This design was run with modified .lib files in place of the original ASAP7 PDK's. Gate delays, capacitances and power were changed (see the excerpt below), so these are not the results of the original ASAP7. The PDK's .lef, .gds and wire RC files are unchanged.

==> src/rtl/switch_arb_pkg.sv <==
// Shared types, default widths and the round-robin pointer helper for the
// switch ingress arbiter.
package switch_arb_pkg;

  typedef enum logic [0:0] {
    IDLE  = 1'b0,
    GRANT = 1'b1
  } arb_state_t;

  localparam int unsigned ADDR_WIDTH_DEF = 8;
  localparam int unsigned DATA_WIDTH_DEF = 16;

  // Wraps explicitly so that non-power-of-two requester counts roll over to 0.
  function automatic int unsigned rr_next(input int unsigned ptr, input int unsigned num_req);
    return (ptr + 32'd1 >= num_req) ? 32'd0 : ptr + 32'd1;
  endfunction

endpackage

==> src/rtl/switch_ingress_arb_rr_picker.sv <==
// Combinational round-robin search: first set request at or after start_i,
// wrapping modulo NUM_REQ.
module rr_picker #(
  parameter int unsigned NUM_REQ = 4,
  parameter int unsigned IDX_W   = $clog2(NUM_REQ)
) (
  input  logic [NUM_REQ-1:0] req_i,
  input  logic [IDX_W-1:0]   start_i,
  output logic               found_o,
  output logic [IDX_W-1:0]   idx_o
);

  always_comb begin
    int unsigned j;
    logic [IDX_W-1:0] jj;
    logic hit;
    hit   = 1'b0;
    idx_o = '0;
    j     = 0;
    jj    = '0;
    for (int unsigned k = 0; k < NUM_REQ; k++) begin
      j  = (32'(start_i) + k) % NUM_REQ;
      jj = IDX_W'(j);
      if (!hit && req_i[jj]) begin
        hit   = 1'b1;
        idx_o = jj;
      end
    end
    found_o = hit;
  end

endmodule

==> src/rtl/switch_ingress_arb.sv <==
// Round-robin arbiter sharing the switch ingress port between NUM_REQ
// valid/ready requesters, with bounded bursts and a registered output beat.
module switch_ingress_arb
  import switch_arb_pkg::*;
#(
  parameter int unsigned NUM_REQ    = 4,
  parameter int unsigned ADDR_WIDTH = ADDR_WIDTH_DEF,
  parameter int unsigned DATA_WIDTH = DATA_WIDTH_DEF,
  parameter int unsigned BURST_MAX  = 4
) (
  input  logic                          clk,
  input  logic                          rstn,
  input  logic                          en,
  input  logic [NUM_REQ-1:0]            req_vld,
  input  logic [NUM_REQ*ADDR_WIDTH-1:0] req_addr,
  input  logic [NUM_REQ*DATA_WIDTH-1:0] req_data,
  output logic [NUM_REQ-1:0]            req_rdy,
  output logic [ADDR_WIDTH-1:0]         addr,
  output logic [DATA_WIDTH-1:0]         data,
  output logic                          vld,
  output logic [$clog2(NUM_REQ)-1:0]    gnt_id,
  output logic                          busy
);

  localparam int unsigned IW = $clog2(NUM_REQ);
  localparam int unsigned CW = $clog2(BURST_MAX + 1);

  arb_state_t              state_q, state_d;
  logic [IW-1:0]           owner_q, owner_d;
  logic [IW-1:0]           rr_q, rr_d;
  logic [CW-1:0]           beat_q, beat_d;
  logic                    bubble_q, bubble_d;
  logic                    vld_q, vld_d;
  logic [ADDR_WIDTH-1:0]   addr_q, addr_d;
  logic [DATA_WIDTH-1:0]   data_q, data_d;

  logic [IW-1:0]           owner_nxt;
  logic [IW-1:0]           pick_start;
  logic [IW-1:0]           pick_idx;
  logic                    pick_found;
  logic                    xfer;
  logic                    burst_end;
  logic [ADDR_WIDTH-1:0]   sel_addr;
  logic [DATA_WIDTH-1:0]   sel_data;

  assign owner_nxt  = IW'(rr_next(32'(owner_q), NUM_REQ));
  assign pick_start = (state_q == GRANT) ? owner_nxt : rr_q;

  rr_picker #(
    .NUM_REQ (NUM_REQ),
    .IDX_W   (IW)
  ) u_picker (
    .req_i   (req_vld),
    .start_i (pick_start),
    .found_o (pick_found),
    .idx_o   (pick_idx)
  );

  always_comb begin
    sel_addr = '0;
    sel_data = '0;
    for (int unsigned i = 0; i < NUM_REQ; i++) begin
      if (owner_q == IW'(i)) begin
        sel_addr = req_addr[i*ADDR_WIDTH +: ADDR_WIDTH];
        sel_data = req_data[i*DATA_WIDTH +: DATA_WIDTH];
      end
    end
  end

  // bubble_q blanks ready for the cycle after a re-pick so ready never
  // depends on the same-cycle pick result.
  always_comb begin
    req_rdy = '0;
    if (state_q == GRANT && en && !bubble_q) req_rdy[owner_q] = 1'b1;
  end

  assign xfer = |(req_rdy & req_vld);

  always_comb begin
    state_d   = state_q;
    owner_d   = owner_q;
    rr_d      = rr_q;
    beat_d    = beat_q;
    bubble_d  = bubble_q;
    vld_d     = 1'b0;
    addr_d    = addr_q;
    data_d    = data_q;
    burst_end = 1'b0;
    case (state_q)
      IDLE: begin
        if (en && pick_found) begin
          state_d = GRANT;
          owner_d = pick_idx;
          beat_d  = '0;
        end
      end
      GRANT: begin
        if (en && bubble_q) begin
          bubble_d = 1'b0;
        end else if (en) begin
          if (xfer) begin
            vld_d     = 1'b1;
            addr_d    = sel_addr;
            data_d    = sel_data;
            beat_d    = beat_q + CW'(1);
            burst_end = (beat_q == CW'(BURST_MAX - 1));
          end else begin
            burst_end = 1'b1;
          end
          if (burst_end) begin
            rr_d   = owner_nxt;
            beat_d = '0;
            if (pick_found) begin
              owner_d  = pick_idx;
              bubble_d = 1'b1;
            end else begin
              state_d = IDLE;
            end
          end
        end
      end
      default: state_d = IDLE;
    endcase
  end

  always_ff @(posedge clk or negedge rstn) begin
    if (!rstn) begin
      state_q  <= IDLE;
      owner_q  <= '0;
      rr_q     <= '0;
      beat_q   <= '0;
      bubble_q <= 1'b0;
      vld_q    <= 1'b0;
      addr_q   <= '0;
      data_q   <= '0;
    end else begin
      state_q  <= state_d;
      owner_q  <= owner_d;
      rr_q     <= rr_d;
      beat_q   <= beat_d;
      bubble_q <= bubble_d;
      vld_q    <= vld_d;
      addr_q   <= addr_d;
      data_q   <= data_d;
    end
  end

  assign vld    = vld_q;
  assign addr   = addr_q;
  assign data   = data_q;
  assign gnt_id = owner_q;
  assign busy   = (state_q == GRANT);

endmodule

==> config.mk <==
export PLATFORM = asap7
export DESIGN_NAME = switch_ingress_arb
export DESIGN_NICKNAME = d
export VERILOG_FILES = /design/src/rtl/switch_arb_pkg.sv /design/src/rtl/switch_ingress_arb_rr_picker.sv /design/src/rtl/switch_ingress_arb.sv
export SDC_FILE = /design/constraint.sdc
export NUM_CORES = 1
export LEC_CHECK = 0
export BUFFER_PORTS_ARGS = -buffer_cell BUFx2_ASAP7_75t_R
export CAP_MARGIN = 20
export CORE_UTILIZATION = 45
export CORNER = WC
export CTS_CLUSTER_SIZE = 30
export DETAILED_ROUTE_END_ITERATION = 6
export PLACE_DENSITY = 0.82
export SETUP_SLACK_MARGIN = 2.0
export SLEW_MARGIN = 20
export SYNTH_ARGS = -nofsm -noshare
export SYNTH_HDL_FRONTEND = slang
export SYNTH_SLANG_ARGS = --single-unit
export TNS_END_PERCENT = 5
export WC_NLDM_LIB_FILES = /design/modified/asap7sc7p5t_AO_RVT_SS_nldm_211120.lib /design/modified/asap7sc7p5t_INVBUF_RVT_SS_nldm_220122.lib /design/modified/asap7sc7p5t_OA_RVT_SS_nldm_211120.lib /design/modified/asap7sc7p5t_SIMPLE_RVT_SS_nldm_211120.lib /design/modified/asap7sc7p5t_SEQ_RVT_SS_nldm_220123.lib
==> constraint.sdc <==
# times in ps, capacitances in fF
create_clock -name clk -period 300 [get_ports clk]
set_clock_uncertainty 15 [all_clocks]
set_input_delay 0 -clock clk [delete_from_list [all_inputs] [get_ports clk]]
set_output_delay 0 -clock clk [all_outputs]
set_load 10 [all_outputs]
==> asap7_excerpts/config.mk <==
# Excerpt of asap7/config.mk
# The design's config.mk overrides what is set with ?=.
export DONT_USE_CELLS          = *x1p*_ASAP7* *xp*_ASAP7*
export DONT_USE_CELLS          += SDF* ICG*
export IO_PLACER_H             ?= M4
export IO_PLACER_V             ?= M5
export PLACE_DENSITY ?= 0.60
export MIN_ROUTING_LAYER       ?= M2
export MIN_CLK_ROUTING_LAYER   ?= M4
export MAX_ROUTING_LAYER       ?= M7
==> asap7_excerpts/tech.lef <==
# Excerpt of asap7/lef/asap7_tech_1x_201209.lef
LAYER M1
  TYPE ROUTING ;
  DIRECTION VERTICAL ;
  PITCH 0.036 ;
  WIDTH 0.018 ;
END M1
LAYER M2
  TYPE ROUTING ;
  DIRECTION HORIZONTAL ;
  WIDTH 0.018 ;
  PITCH 0.045 0.036 ;
END M2
LAYER M3
  TYPE ROUTING ;
  DIRECTION VERTICAL ;
  PITCH 0.036 ;
  WIDTH 0.018 ;
END M3
LAYER M4
  TYPE ROUTING ;
  DIRECTION HORIZONTAL ;
  PITCH 0.048 ;
  WIDTH 0.024 ;
END M4
LAYER M5
  TYPE ROUTING ;
  DIRECTION VERTICAL ;
  PITCH 0.048 ;
  WIDTH 0.024 ;
END M5
LAYER M6
  TYPE ROUTING ;
  DIRECTION HORIZONTAL ;
  PITCH 0.064 ;
  WIDTH 0.032 ;
END M6
LAYER M7
  TYPE ROUTING ;
  DIRECTION VERTICAL ;
  PITCH 0.064 ;
  WIDTH 0.032 ;
  TYPE ROUTING ;
  DIRECTION VERTICAL ;
END M7
# Excerpt of asap7/lef/asap7sc7p5t_28_R_1x_220121a.lef
SITE asap7sc7p5t
  CLASS CORE ;
  SIZE 0.054 BY 0.270 ;
END asap7sc7p5t
==> asap7_excerpts/setRC.tcl <==
# Excerpt of asap7/setRC.tcl
# kohm/um and fF/um, for estimates until the routed wires are extracted.
set_layer_rc -layer M2 -resistance 4.62311E-02 -capacitance 1.84542E-01
set_layer_rc -layer M3 -resistance 3.63251E-02 -capacitance 1.53955E-01
set_layer_rc -layer M4 -resistance 2.03083E-02 -capacitance 1.89434E-01
set_layer_rc -layer M5 -resistance 1.93005E-02 -capacitance 1.71593E-01
set_layer_rc -layer M6 -resistance 1.18619E-02 -capacitance 1.76146E-01
set_layer_rc -layer M7 -resistance 1.25311E-02 -capacitance 1.47030E-01
set_wire_rc -signal -resistance 3.23151E-02 -capacitance 1.73323E-01
set_wire_rc -clock -resistance 5.13971E-02 -capacitance 1.44549E-01
==> asap7_excerpts/modified/cells.lib <==
/* modified .lib: these are not the original PDK's values */
/* Excerpt of the modified library that the flow read. It holds, for a selection of cell families,
   the type with the most instances after synthesis. Some cells of the worst setup path after layout
   are included. Some of that path's arcs have their delay table, with only the index points near
   the path's slews and loads. Where several tables fit an arc's edges, the slowest sets its delay;
   tables that set no delay on this path are left out. The other tables are samples, cut to their
   first index points. Units and nominal conditions, the same in each file, are given once. Other
   cells, attributes and tables are omitted. */
/* /design/modified/asap7sc7p5t_AO_RVT_SS_nldm_211120.lib (modified) */
library (asap7sc7p5t_AO_RVT_SS_nldm_211120) {
  delay_model : table_lookup;
  capacitive_load_unit (1,ff);
  leakage_power_unit : "1pW";
  time_unit : "1ps";
  voltage_unit : "1V";
  input_threshold_pct_fall : 50;
  input_threshold_pct_rise : 50;
  nom_voltage : 0.63;
  output_threshold_pct_fall : 50;
  output_threshold_pct_rise : 50;
  slew_lower_threshold_pct_fall : 10;
  slew_lower_threshold_pct_rise : 10;
  slew_upper_threshold_pct_fall : 90;
  slew_upper_threshold_pct_rise : 90;
  lu_table_template (delay_template_7x7_x1) {
    variable_1 : input_net_transition;
    variable_2 : total_output_net_capacitance;
  }
  power_lut_template (power_template_7x7_x1) {
    variable_1 : input_transition_time;
    variable_2 : total_output_net_capacitance;
  }
  cell (AO21x1_ASAP7_75t_R) {
    area : 0.08748;
    leakage_power () {
      value : 2473.13;
    }
    pin (Y) {
      direction : output;
      function : "(A1 * A2) + (B)";
      internal_power () {
        related_pin : "B";
        when : "(!A1 * !A2)";
        rise_power (power_template_7x7_x1) {
          index_1 ("5, 10, 20");
          index_2 ("0.72, 1.44");
          values ( \
            "0.0743107, 0.0767484", \
            "0.0721581, 0.0746902", \
            "0.0682005, 0.0704408" \
          );
        }
      }
    }
    pin (A1) {
      direction : input;
      capacitance : 0.432185;
    }
    pin (A2) {
      direction : input;
      capacitance : 0.443732;
    }
    pin (B) {
      direction : input;
      capacitance : 0.444478;
    }
  }
  cell (AO21x2_ASAP7_75t_R) {
    area : 0.10206;
    pin (Y) {
      direction : output;
      function : "(A1 * A2) + (B)";
      timing () {
        related_pin : "B";
        timing_sense : positive_unate;
        timing_type : combinational;
        when : "(!A1 * A2)";
        cell_rise (delay_template_7x7_x1) {
          index_1 ("5, 10, 20");
          index_2 ("1.44, 2.88");
          values ( \
            "19.9726, 24.6355", \
            "21.6445, 26.2697", \
            "24.909, 29.5581" \
          );
        }
      }
    }
    pin (A1) {
      direction : input;
      capacitance : 0.432561;
    }
    pin (A2) {
      direction : input;
      capacitance : 0.444936;
    }
    pin (B) {
      direction : input;
      capacitance : 0.445442;
    }
  }
}
/* /design/modified/asap7sc7p5t_INVBUF_RVT_SS_nldm_220122.lib (modified) */
library (asap7sc7p5t_INVBUF_RVT_SS_nldm_211120) {
  lu_table_template (delay_template_7x7_x1) {
    variable_1 : input_net_transition;
    variable_2 : total_output_net_capacitance;
  }
  cell (BUFx2_ASAP7_75t_R) {
    area : 0.0729;
    leakage_power () {
      value : 2998.58;
    }
    pin (Y) {
      direction : output;
      function : "A";
    }
    pin (A) {
      direction : input;
      capacitance : 0.369745;
    }
  }
  cell (BUFx6f_ASAP7_75t_R) {
    area : 0.1458;
    pin (Y) {
      direction : output;
      function : "A";
      timing () {
        related_pin : "A";
        timing_sense : positive_unate;
        timing_type : combinational;
        cell_rise (delay_template_7x7_x1) {
          index_1 ("20, 40");
          index_2 ("2.88, 5.76");
          values ( \
            "21.1331, 24.1757", \
            "26.4702, 29.4934" \
          );
        }
      }
    }
    pin (A) {
      direction : input;
      capacitance : 0.817045;
    }
  }
  cell (INVx1_ASAP7_75t_R) {
    area : 0.04374;
    leakage_power () {
      value : 820.303;
    }
    pin (Y) {
      direction : output;
      function : "!A";
    }
    pin (A) {
      direction : input;
      capacitance : 0.416712;
    }
  }
  cell (INVx2_ASAP7_75t_R) {
    area : 0.05832;
    pin (Y) {
      direction : output;
      function : "!A";
      timing () {
        related_pin : "A";
        timing_sense : negative_unate;
        timing_type : combinational;
        cell_fall (delay_template_7x7_x1) {
          index_1 ("40, 80, 160");
          index_2 ("1.44, 2.88, 5.76");
          values ( \
            "15.5494, 20.7777, 28.6742", \
            "20.9906, 28.4201, 39.4089", \
            "28.2473, 38.4821, 53.9313" \
          );
        }
      }
    }
    pin (A) {
      direction : input;
      capacitance : 0.798739;
    }
  }
  cell (INVx3_ASAP7_75t_R) {
    area : 0.0729;
    pin (Y) {
      direction : output;
      function : "!A";
      timing () {
        related_pin : "A";
        timing_sense : negative_unate;
        timing_type : combinational;
        cell_rise (delay_template_7x7_x1) {
          index_1 ("10, 20, 40");
          index_2 ("1.44, 2.88, 5.76");
          values ( \
            "8.76194, 11.6442, 17.3672", \
            "11.5139, 15.0139, 20.613", \
            "15.1734, 20.0378, 27.3612" \
          );
        }
      }
    }
    pin (A) {
      direction : input;
      capacitance : 1.18236;
    }
  }
}
/* /design/modified/asap7sc7p5t_OA_RVT_SS_nldm_211120.lib (modified) */
library (asap7sc7p5t_OA_RVT_SS_nldm_211120) {
  lu_table_template (delay_template_7x7_x1) {
    variable_1 : input_net_transition;
    variable_2 : total_output_net_capacitance;
  }
  cell (OA211x2_ASAP7_75t_R) {
    area : 0.11664;
    leakage_power () {
      value : 2850.79;
    }
    pin (Y) {
      direction : output;
      function : "(A1 * B * C) + (A2 * B * C)";
      timing () {
        related_pin : "C";
        timing_sense : positive_unate;
        timing_type : combinational;
        when : "(A1 * A2 * B)";
        cell_fall (delay_template_7x7_x1) {
          index_1 ("5, 10, 20");
          index_2 ("1.44, 2.88");
          values ( \
            "30.9723, 34.5083", \
            "31.858, 35.3757", \
            "33.7432, 37.2668" \
          );
        }
      }
    }
    pin (A1) {
      direction : input;
      capacitance : 0.434417;
    }
    pin (A2) {
      direction : input;
      capacitance : 0.462147;
    }
    pin (B) {
      direction : input;
      capacitance : 0.350344;
    }
    pin (C) {
      direction : input;
      capacitance : 0.36015;
    }
  }
}
/* /design/modified/asap7sc7p5t_SIMPLE_RVT_SS_nldm_211120.lib (modified) */
library (asap7sc7p5t_SIMPLE_RVT_SS_nldm_211120) {
  lu_table_template (delay_template_7x7_x1) {
    variable_1 : input_net_transition;
    variable_2 : total_output_net_capacitance;
  }
  power_lut_template (power_template_7x7_x1) {
    variable_1 : input_transition_time;
    variable_2 : total_output_net_capacitance;
  }
  cell (AND2x2_ASAP7_75t_R) {
    area : 0.08748;
    leakage_power () {
      value : 5555.81;
    }
    pin (Y) {
      direction : output;
      function : "(A * B)";
      timing () {
        related_pin : "A";
        timing_sense : positive_unate;
        timing_type : combinational;
        cell_rise (delay_template_7x7_x1) {
          index_1 ("5, 10");
          index_2 ("1.44, 2.88, 5.76");
          values ( \
            "15.5824, 18.7068, 24.2099", \
            "16.3676, 19.4905, 24.9974" \
          );
        }
      }
      internal_power () {
        related_pin : "B";
        rise_power (power_template_7x7_x1) {
          index_1 ("5, 10, 20");
          index_2 ("1.44, 2.88, 5.76");
          values ( \
            "0.143013, 0.149245, 0.154779", \
            "0.141264, 0.147083, 0.152769", \
            "0.137607, 0.142996, 0.148364" \
          );
        }
      }
    }
    pin (A) {
      direction : input;
      capacitance : 0.322197;
    }
    pin (B) {
      direction : input;
      capacitance : 0.353079;
    }
  }
  cell (NAND2x1_ASAP7_75t_R) {
    area : 0.08748;
    leakage_power () {
      value : 1846.02;
    }
    pin (Y) {
      direction : output;
      function : "(!A) + (!B)";
      timing () {
        related_pin : "A";
        timing_sense : negative_unate;
        timing_type : combinational;
        cell_rise (delay_template_7x7_x1) {
          index_1 ("5, 10");
          index_2 ("0.72, 1.44");
          values ( \
            "8.45387, 11.1345", \
            "9.38246, 12.0861" \
          );
        }
      }
    }
    pin (A) {
      direction : input;
      capacitance : 0.878654;
    }
    pin (B) {
      direction : input;
      capacitance : 0.878222;
    }
  }
  cell (NOR2x1_ASAP7_75t_R) {
    area : 0.08748;
    leakage_power () {
      value : 1568.93;
    }
    pin (Y) {
      direction : output;
      function : "(!A * !B)";
      timing () {
        related_pin : "A";
        timing_sense : negative_unate;
        timing_type : combinational;
        cell_rise (delay_template_7x7_x1) {
          index_1 ("5, 10");
          index_2 ("0.72, 1.44, 2.88");
          values ( \
            "12.4108, 16.5494, 24.7362", \
            "13.8634, 18.0326, 26.2531" \
          );
        }
      }
    }
    pin (A) {
      direction : input;
      capacitance : 0.68635;
    }
    pin (B) {
      direction : input;
      capacitance : 0.697627;
    }
  }
  cell (OR2x2_ASAP7_75t_R) {
    area : 0.08748;
    leakage_power () {
      value : 3899.71;
    }
    pin (Y) {
      direction : output;
      function : "(A) + (B)";
    }
    pin (A) {
      direction : input;
      capacitance : 0.406809;
    }
    pin (B) {
      direction : input;
      capacitance : 0.418666;
    }
  }
  cell (OR3x1_ASAP7_75t_R) {
    area : 0.08748;
    pin (Y) {
      direction : output;
      function : "(A) + (B) + (C)";
      timing () {
        related_pin : "C";
        timing_sense : positive_unate;
        timing_type : combinational;
        cell_fall (delay_template_7x7_x1) {
          index_1 ("5, 10, 20, 40");
          index_2 ("1.44, 2.88");
          values ( \
            "49.631, 58.8435", \
            "50.809, 60.0384", \
            "52.847, 62.056", \
            "56.5854, 65.763" \
          );
        }
      }
    }
    pin (A) {
      direction : input;
      capacitance : 0.472294;
    }
    pin (B) {
      direction : input;
      capacitance : 0.439377;
    }
    pin (C) {
      direction : input;
      capacitance : 0.439825;
    }
  }
  cell (TIEHIx1_ASAP7_75t_R) {
    area : 0.04374;
    leakage_power () {
      value : 1.32037;
    }
    pin (H) {
      direction : output;
      function : "1";
    }
  }
  cell (XOR2x2_ASAP7_75t_R) {
    area : 0.16038;
    leakage_power () {
      value : 7010.96;
    }
    pin (Y) {
      direction : output;
      function : "(A * !B) + (!A * B)";
      timing () {
        related_pin : "A";
        timing_sense : positive_unate;
        timing_type : combinational;
        when : "!B";
        cell_rise (delay_template_7x7_x1) {
          index_1 ("5, 10");
          index_2 ("1.44, 2.88, 5.76");
          values ( \
            "18.1421, 21.4954, 27.2731", \
            "18.9421, 22.2882, 28.0618" \
          );
        }
      }
    }
    pin (A) {
      direction : input;
      capacitance : 0.771002;
    }
    pin (B) {
      direction : input;
      capacitance : 0.820052;
    }
  }
}
/* /design/modified/asap7sc7p5t_SEQ_RVT_SS_nldm_220123.lib (modified) */
library (asap7sc7p5t_SEQ_RVT_SS_nldm_220123) {
  lu_table_template (delay_template_7x7) {
    variable_1 : input_net_transition;
    variable_2 : total_output_net_capacitance;
  }
  power_lut_template (passive_power_template_7x1) {
    variable_1 : input_transition_time;
  }
  cell (DFFASRHQNx1_ASAP7_75t_R) {
    area : 0.37908;
    leakage_power () {
      value : 8168.96;
    }
    pin (QN) {
      direction : output;
      function : "IQN";
      timing () {
        related_pin : "CLK";
        timing_sense : non_unate;
        timing_type : rising_edge;
        cell_rise (delay_template_7x7) {
          index_1 ("10, 20, 40");
          index_2 ("1.44, 2.88, 5.76, 11.52");
          values ( \
            "58.925, 68.2253, 83.6218, 110.391", \
            "61.496, 70.7974, 86.1941, 112.961", \
            "66.2722, 75.5716, 90.9737, 117.783" \
          );
        }
      }
    }
    pin (CLK) {
      direction : input;
      capacitance : 0.308127;
      internal_power () {
        when : "(!D * !RESETN * !SETN * !QN)";
        rise_power (passive_power_template_7x1) {
          index_1 ("5, 10");
          values ( \
            "0.286562, 0.28444" \
          );
        }
      }
    }
    pin (D) {
      direction : input;
      capacitance : 0.374746;
    }
    pin (RESETN) {
      direction : input;
      capacitance : 0.499858;
    }
    pin (SETN) {
      direction : input;
      capacitance : 0.728751;
    }
    ff (IQN,IQNN) {
      clear : "!SETN";
      clocked_on : "CLK";
      next_state : "!D";
      preset : "!RESETN";
    }
  }
}
# results with the modified .lib
Cells and area after synthesis, for the excerpt's cell types
{ "synth_cell_usage": {"columns": ["lib_cell", "n", "total_area_um2"], "rows": [
  ["AO21x1", 54, 4.724],
  ["AND2x2", 51, 4.461],
  ["INVx1", 38, 1.662],
  ["DFFASRHQNx1", 34, 12.889],
  ["OA211x2", 30, 3.499],
  ["OR2x2", 28, 2.449],
  ["AO21x2", 27, 2.756],
  ["BUFx2", 17, 1.239],
  ["NAND2x1", 5, 0.437],
  ["NOR2x1", 4, 0.350],
  ["OR3x1", 4, 0.350],
  ["BUFx6f", 3, 0.437],
  ["INVx2", 3, 0.175],
  ["XOR2x2", 1, 0.160],
  ["TIEHIx1", 1, 0.044],
  ["other types (10)", 34, 3.499],
  ["total", 334, 39.133]
]} }

Cell delays on the worst setup path of the routed design
With extracted wires. A load is pins plus wire; the timer also models wire resistance, so a delay can differ from the table's value at that load.
{ "layout_launch": {"kind": "reg-to-reg", "launch_clock_arrival_ps": 51.6} }
{ "layout_path_arcs": {"columns": ["lib_cell", "pins", "edges", "input_wire_delay_ps", "input_slew_ps", "fanout", "load_cap_fF", "cell_delay_ps"], "rows": [
  ["DFFASRHQNx1", "CLK -> QN", "rise -> rise", 0.0, 28.1, 4, 3.23, 74.4],
  ["INVx2", "A -> Y", "rise -> fall", 0.4, 47.0, 2, 1.40, 16.3],
  ["OA211x2", "C -> Y", "fall -> fall", 0.1, 16.6, 1, 0.53, 30.9],
  ["OR3x1", "C -> Y", "fall -> fall", 0.0, 11.0, 2, 2.11, 55.3],
  ["INVx3", "A -> Y", "fall -> rise", 0.2, 34.0, 7, 5.45, 24.4],
  ["BUFx6f", "A -> Y", "rise -> rise", 0.5, 31.5, 10, 5.41, 26.6],
  ["OA211x2", "B -> Y", "rise -> rise", 0.6, 16.2, 1, 0.69, 21.6],
  ["AO21x2", "B -> Y", "rise -> rise", 0.1, 9.8, 1, 0.59, 18.8]
]} }
{ "layout_path_end": {"t_arrival_ps": 321.8, "required_ps": 316.2, "slack_ps": -5.6} }

# results with the modified .lib
==> results.md <==
* Diode count at 0
* Ys Warns at 1
* Max Used Layer: M5
* CTS Buffer Depth at 2
* DRT M2 WL at 316 µm
* Worst Setup End Kind: flip-flop
* Register area at 12.9 µm²
* Clk sink count at 34
* Max_slew headroom at 0.540
* Number of I/O port buffers at 134
* Total iterations of the first detailed-routing run at 3
* FF-to-FF setup slack at -6 ps
* Initial DRC Count at 79
* TritonCTS clock tree: done
* Core area at 85.3 µm²
* Crit Reg-Reg Startpoint: gnt_id[0]
* Failing checks: setup timing
* Worst path max stage delay at 74 ps
* M4 WL at 137 µm
* Unrepaired setup endpoints after global routing: true
* Final worst slack at -5.61 ps
* GRT Util Overall at 0.0961
* Hold-critical path depth at 5
* Share of layout cells above drive strength 1 at 0.608
* Utilization after layout at 0.626
* Vias in the first global route at 3660
* First-pass GRT wire length at 1570 µm
* Status: finished with violations
* Final net count at 607
* Cell Pwr Density at 17200 nW/µm²
* Count of final hold-check violations at 0
* Crit Path Max Fanout at 10
* WL M3 at 473 µm
* Starting Density at 0.459
* Die height at 11.3 µm
* DRT Wirelength at 999 µm
* Detailed Place HPWL at 775 µm
* Post-Route Setup TNS at -58.0 ps
* I/O pin total at 135
* Commonest non-fill, non-tap cell in the layout: BUFx2
* Seq/Total Area, Yosys at 0.329
* Die Width at 11.3 µm
* Worst-Skew Late Latency at 53 ps
* Via count at 3613
* Die Area at 128 µm²
* Routed Antenna Nets at 0
* DP Worst Slack at -8.67 ps
* Most frequent cells in the layout: 145 x BUFx2, 54 x AO21x1, 51 x AND2x2
* Fmax at 3270 MHz
* Critical path buffers and inverters at 3
* Mapped cell area at 39.1 µm²
* Worst-margin pin slew at 147 ps
* Max_cap viols at 0
* TritonCTS buffer count at 5
* Final worst-path cycle share at 1.02
* Required @ worst endpoint at 316 ps
* Largest delay share family, worst path: flip-flops
* Minimum clock period at 306 ps
* Max Slew Vio Count at 0
* Post-DR vias/cell at 6.33
* DRC Markers at 0
* Area grow syn2layout at 36.3%
* CP arrival at 322 ps
* Cell Rows at 34
* Synth Instances at 334
* Htree depth at 2
* Worst Hold End: gnt_id[0]
* Largest net degree at the start of global routing at 55
* Remaining global-route overflow at 0
* #FFs+latches synth at 34
* Min-delay src: req_vld[0]
* Syn avg cell area at 0.117 µm²
* Crit Reg-Reg Endpoint: data[8]
* Clk pin slew, worst setup/hold paths at 28 ps
* Synth unique cells at 25
* Hold Path Class: in -> reg
* Fillers at 519
* Root Driver: BUFx2
* Routed wire length per instance at 1.75 µm
* Leak pwr at 1040 nW
* Cell repeated most along the worst path: OA211x2
* IR drop worst, VDD at 0.00518 V
* Final setup fails at 23
* Startpoint Class: flip-flop
* Reg2Reg Depth at 7
* Multi-input logic area at 21.9 µm²
* CP max stage cell: DFFASRHQNx1
* GPL Wtd Cong at 0.529
* Crit-path cells: INVx2 -> OA211x2 -> OR3x1 -> INVx3 -> BUFx6f -> OA211x2 -> AO21x2
* CP Class: reg -> reg
registers in the layout, indices dropped and copies added (netlist names):
signal / count
gnt_id: 2
busy: 1
addr: 8
bubble_q: 1
vld: 1
rr_q: 2
beat_q: 3
data: 16
cell type report:
cell class / instances / area share
tie: 34 / 0.0279
sequential: 34 / 0.242
clock buffer: 6 / 0.0101
inverter: 41 / 0.0347
timing repair buffer: 158 / 0.237
tap: 68 / 0.0372
multi-input combinational: 230 / 0.411
metrics by stage:
stage	hold WS (ps)	power, W	cell area, µm²	std cells
after floorplan	-34.5	0.000767	40.6	367
after global placement	23.2	0.000856	51.6	553
after detailed placement	23.7	0.000867	51.6	553
after CTS	1.25	0.000920	53.2	570
after global routing	1.98	0.000950	53.3	571
final	4.45	0.000919	53.3	571
cells by family after synthesis:
kind of cell / synth area share
XOR/XNOR: 0.00410
other: 0.00112
AND/OR/NAND/NOR: 0.240
flip-flops: 0.329
buffers and inverters: 0.109
AO/OA/AOI/OAI: 0.316
metal layers:
layer	track usage	vias up
M1	-	1419
M2	0.192	1847
M3	0.202	264
M4	0.0373	83
M5	0.0380	0
M6	0	0
M7	0	-
synth_stat cells:
cell type / number / area share
INVx1: 38 / 0.042
AO32x1: 2 / 0.0060
AO21x2: 27 / 0.070
XOR2x2: 1 / 0.0041
AND4x1: 3 / 0.0078
AND2x2: 51 / 0.11
DFFASRHQNx1: 34 / 0.33
OAI21x1: 5 / 0.015
AOI22x1: 1 / 0.0037
OR3x1: 4 / 0.0089
TIEHIx1: 1 / 0.0011
BUFx3: 6 / 0.013
AND3x1: 6 / 0.013
AO21x1: 54 / 0.12
OA21x2: 2 / 0.0052
NAND2x1: 5 / 0.011
OR4x1: 5 / 0.013
NOR2x1: 4 / 0.0089
OA211x2: 30 / 0.089
OR2x2: 28 / 0.063
AOI21x1: 2 / 0.0060
BUFx2: 17 / 0.032
INVx2: 3 / 0.0045
BUFx4f: 2 / 0.0060
BUFx6f: 3 / 0.011
what timing repair did:
action | CTS | global route
gates cloned | 0 | 1
setup buffers | 3 | 0
hold buffers | 8 | 0
hold endpoints to repair | 40 | 0
pin swaps | 23 | 4
gates resized for setup | 1 | 3
endpoints found under the setup margin | 26 | 31
worst min-delay path, delay by kind of cell:
| family | cells | cell delay, ps |
|---|---|---|
| compound gates | 1 | 30 |
| simple gates | 2 | 20 |
| buf+inv | 2 | 38 |
where the power goes:
| part | internal [W] | leakage (nW) | switching, W |
|---|---|---|---|
| logic | 0.000286 | 873 | 0.000344 |
| registers | 0.000227 | 159 | 0.0000172 |
| clock network | 0.0000199 | 12.7 | 0.0000242 |
| total | 0.000533 | 1040 | 0.000385 |
worst max-delay path by stage:
stage	startpoint	endpoint	slack, ps	cells past startpoint
6_report	gnt_id[0]	data[8]	-6	7
4_1_cts	gnt_id[0]	data[8]	-5	7
3_3_place_gp	gnt_id[1]	addr[6]	-3	7
2_1_floorplan	gnt_id[0]	data[10]	5	7
3_5_place_dp	gnt_id[1]	addr[4]	-9	7
5_1_grt	gnt_id[0]	data[5]	-14	7
(Power assumes the default switching activity.)
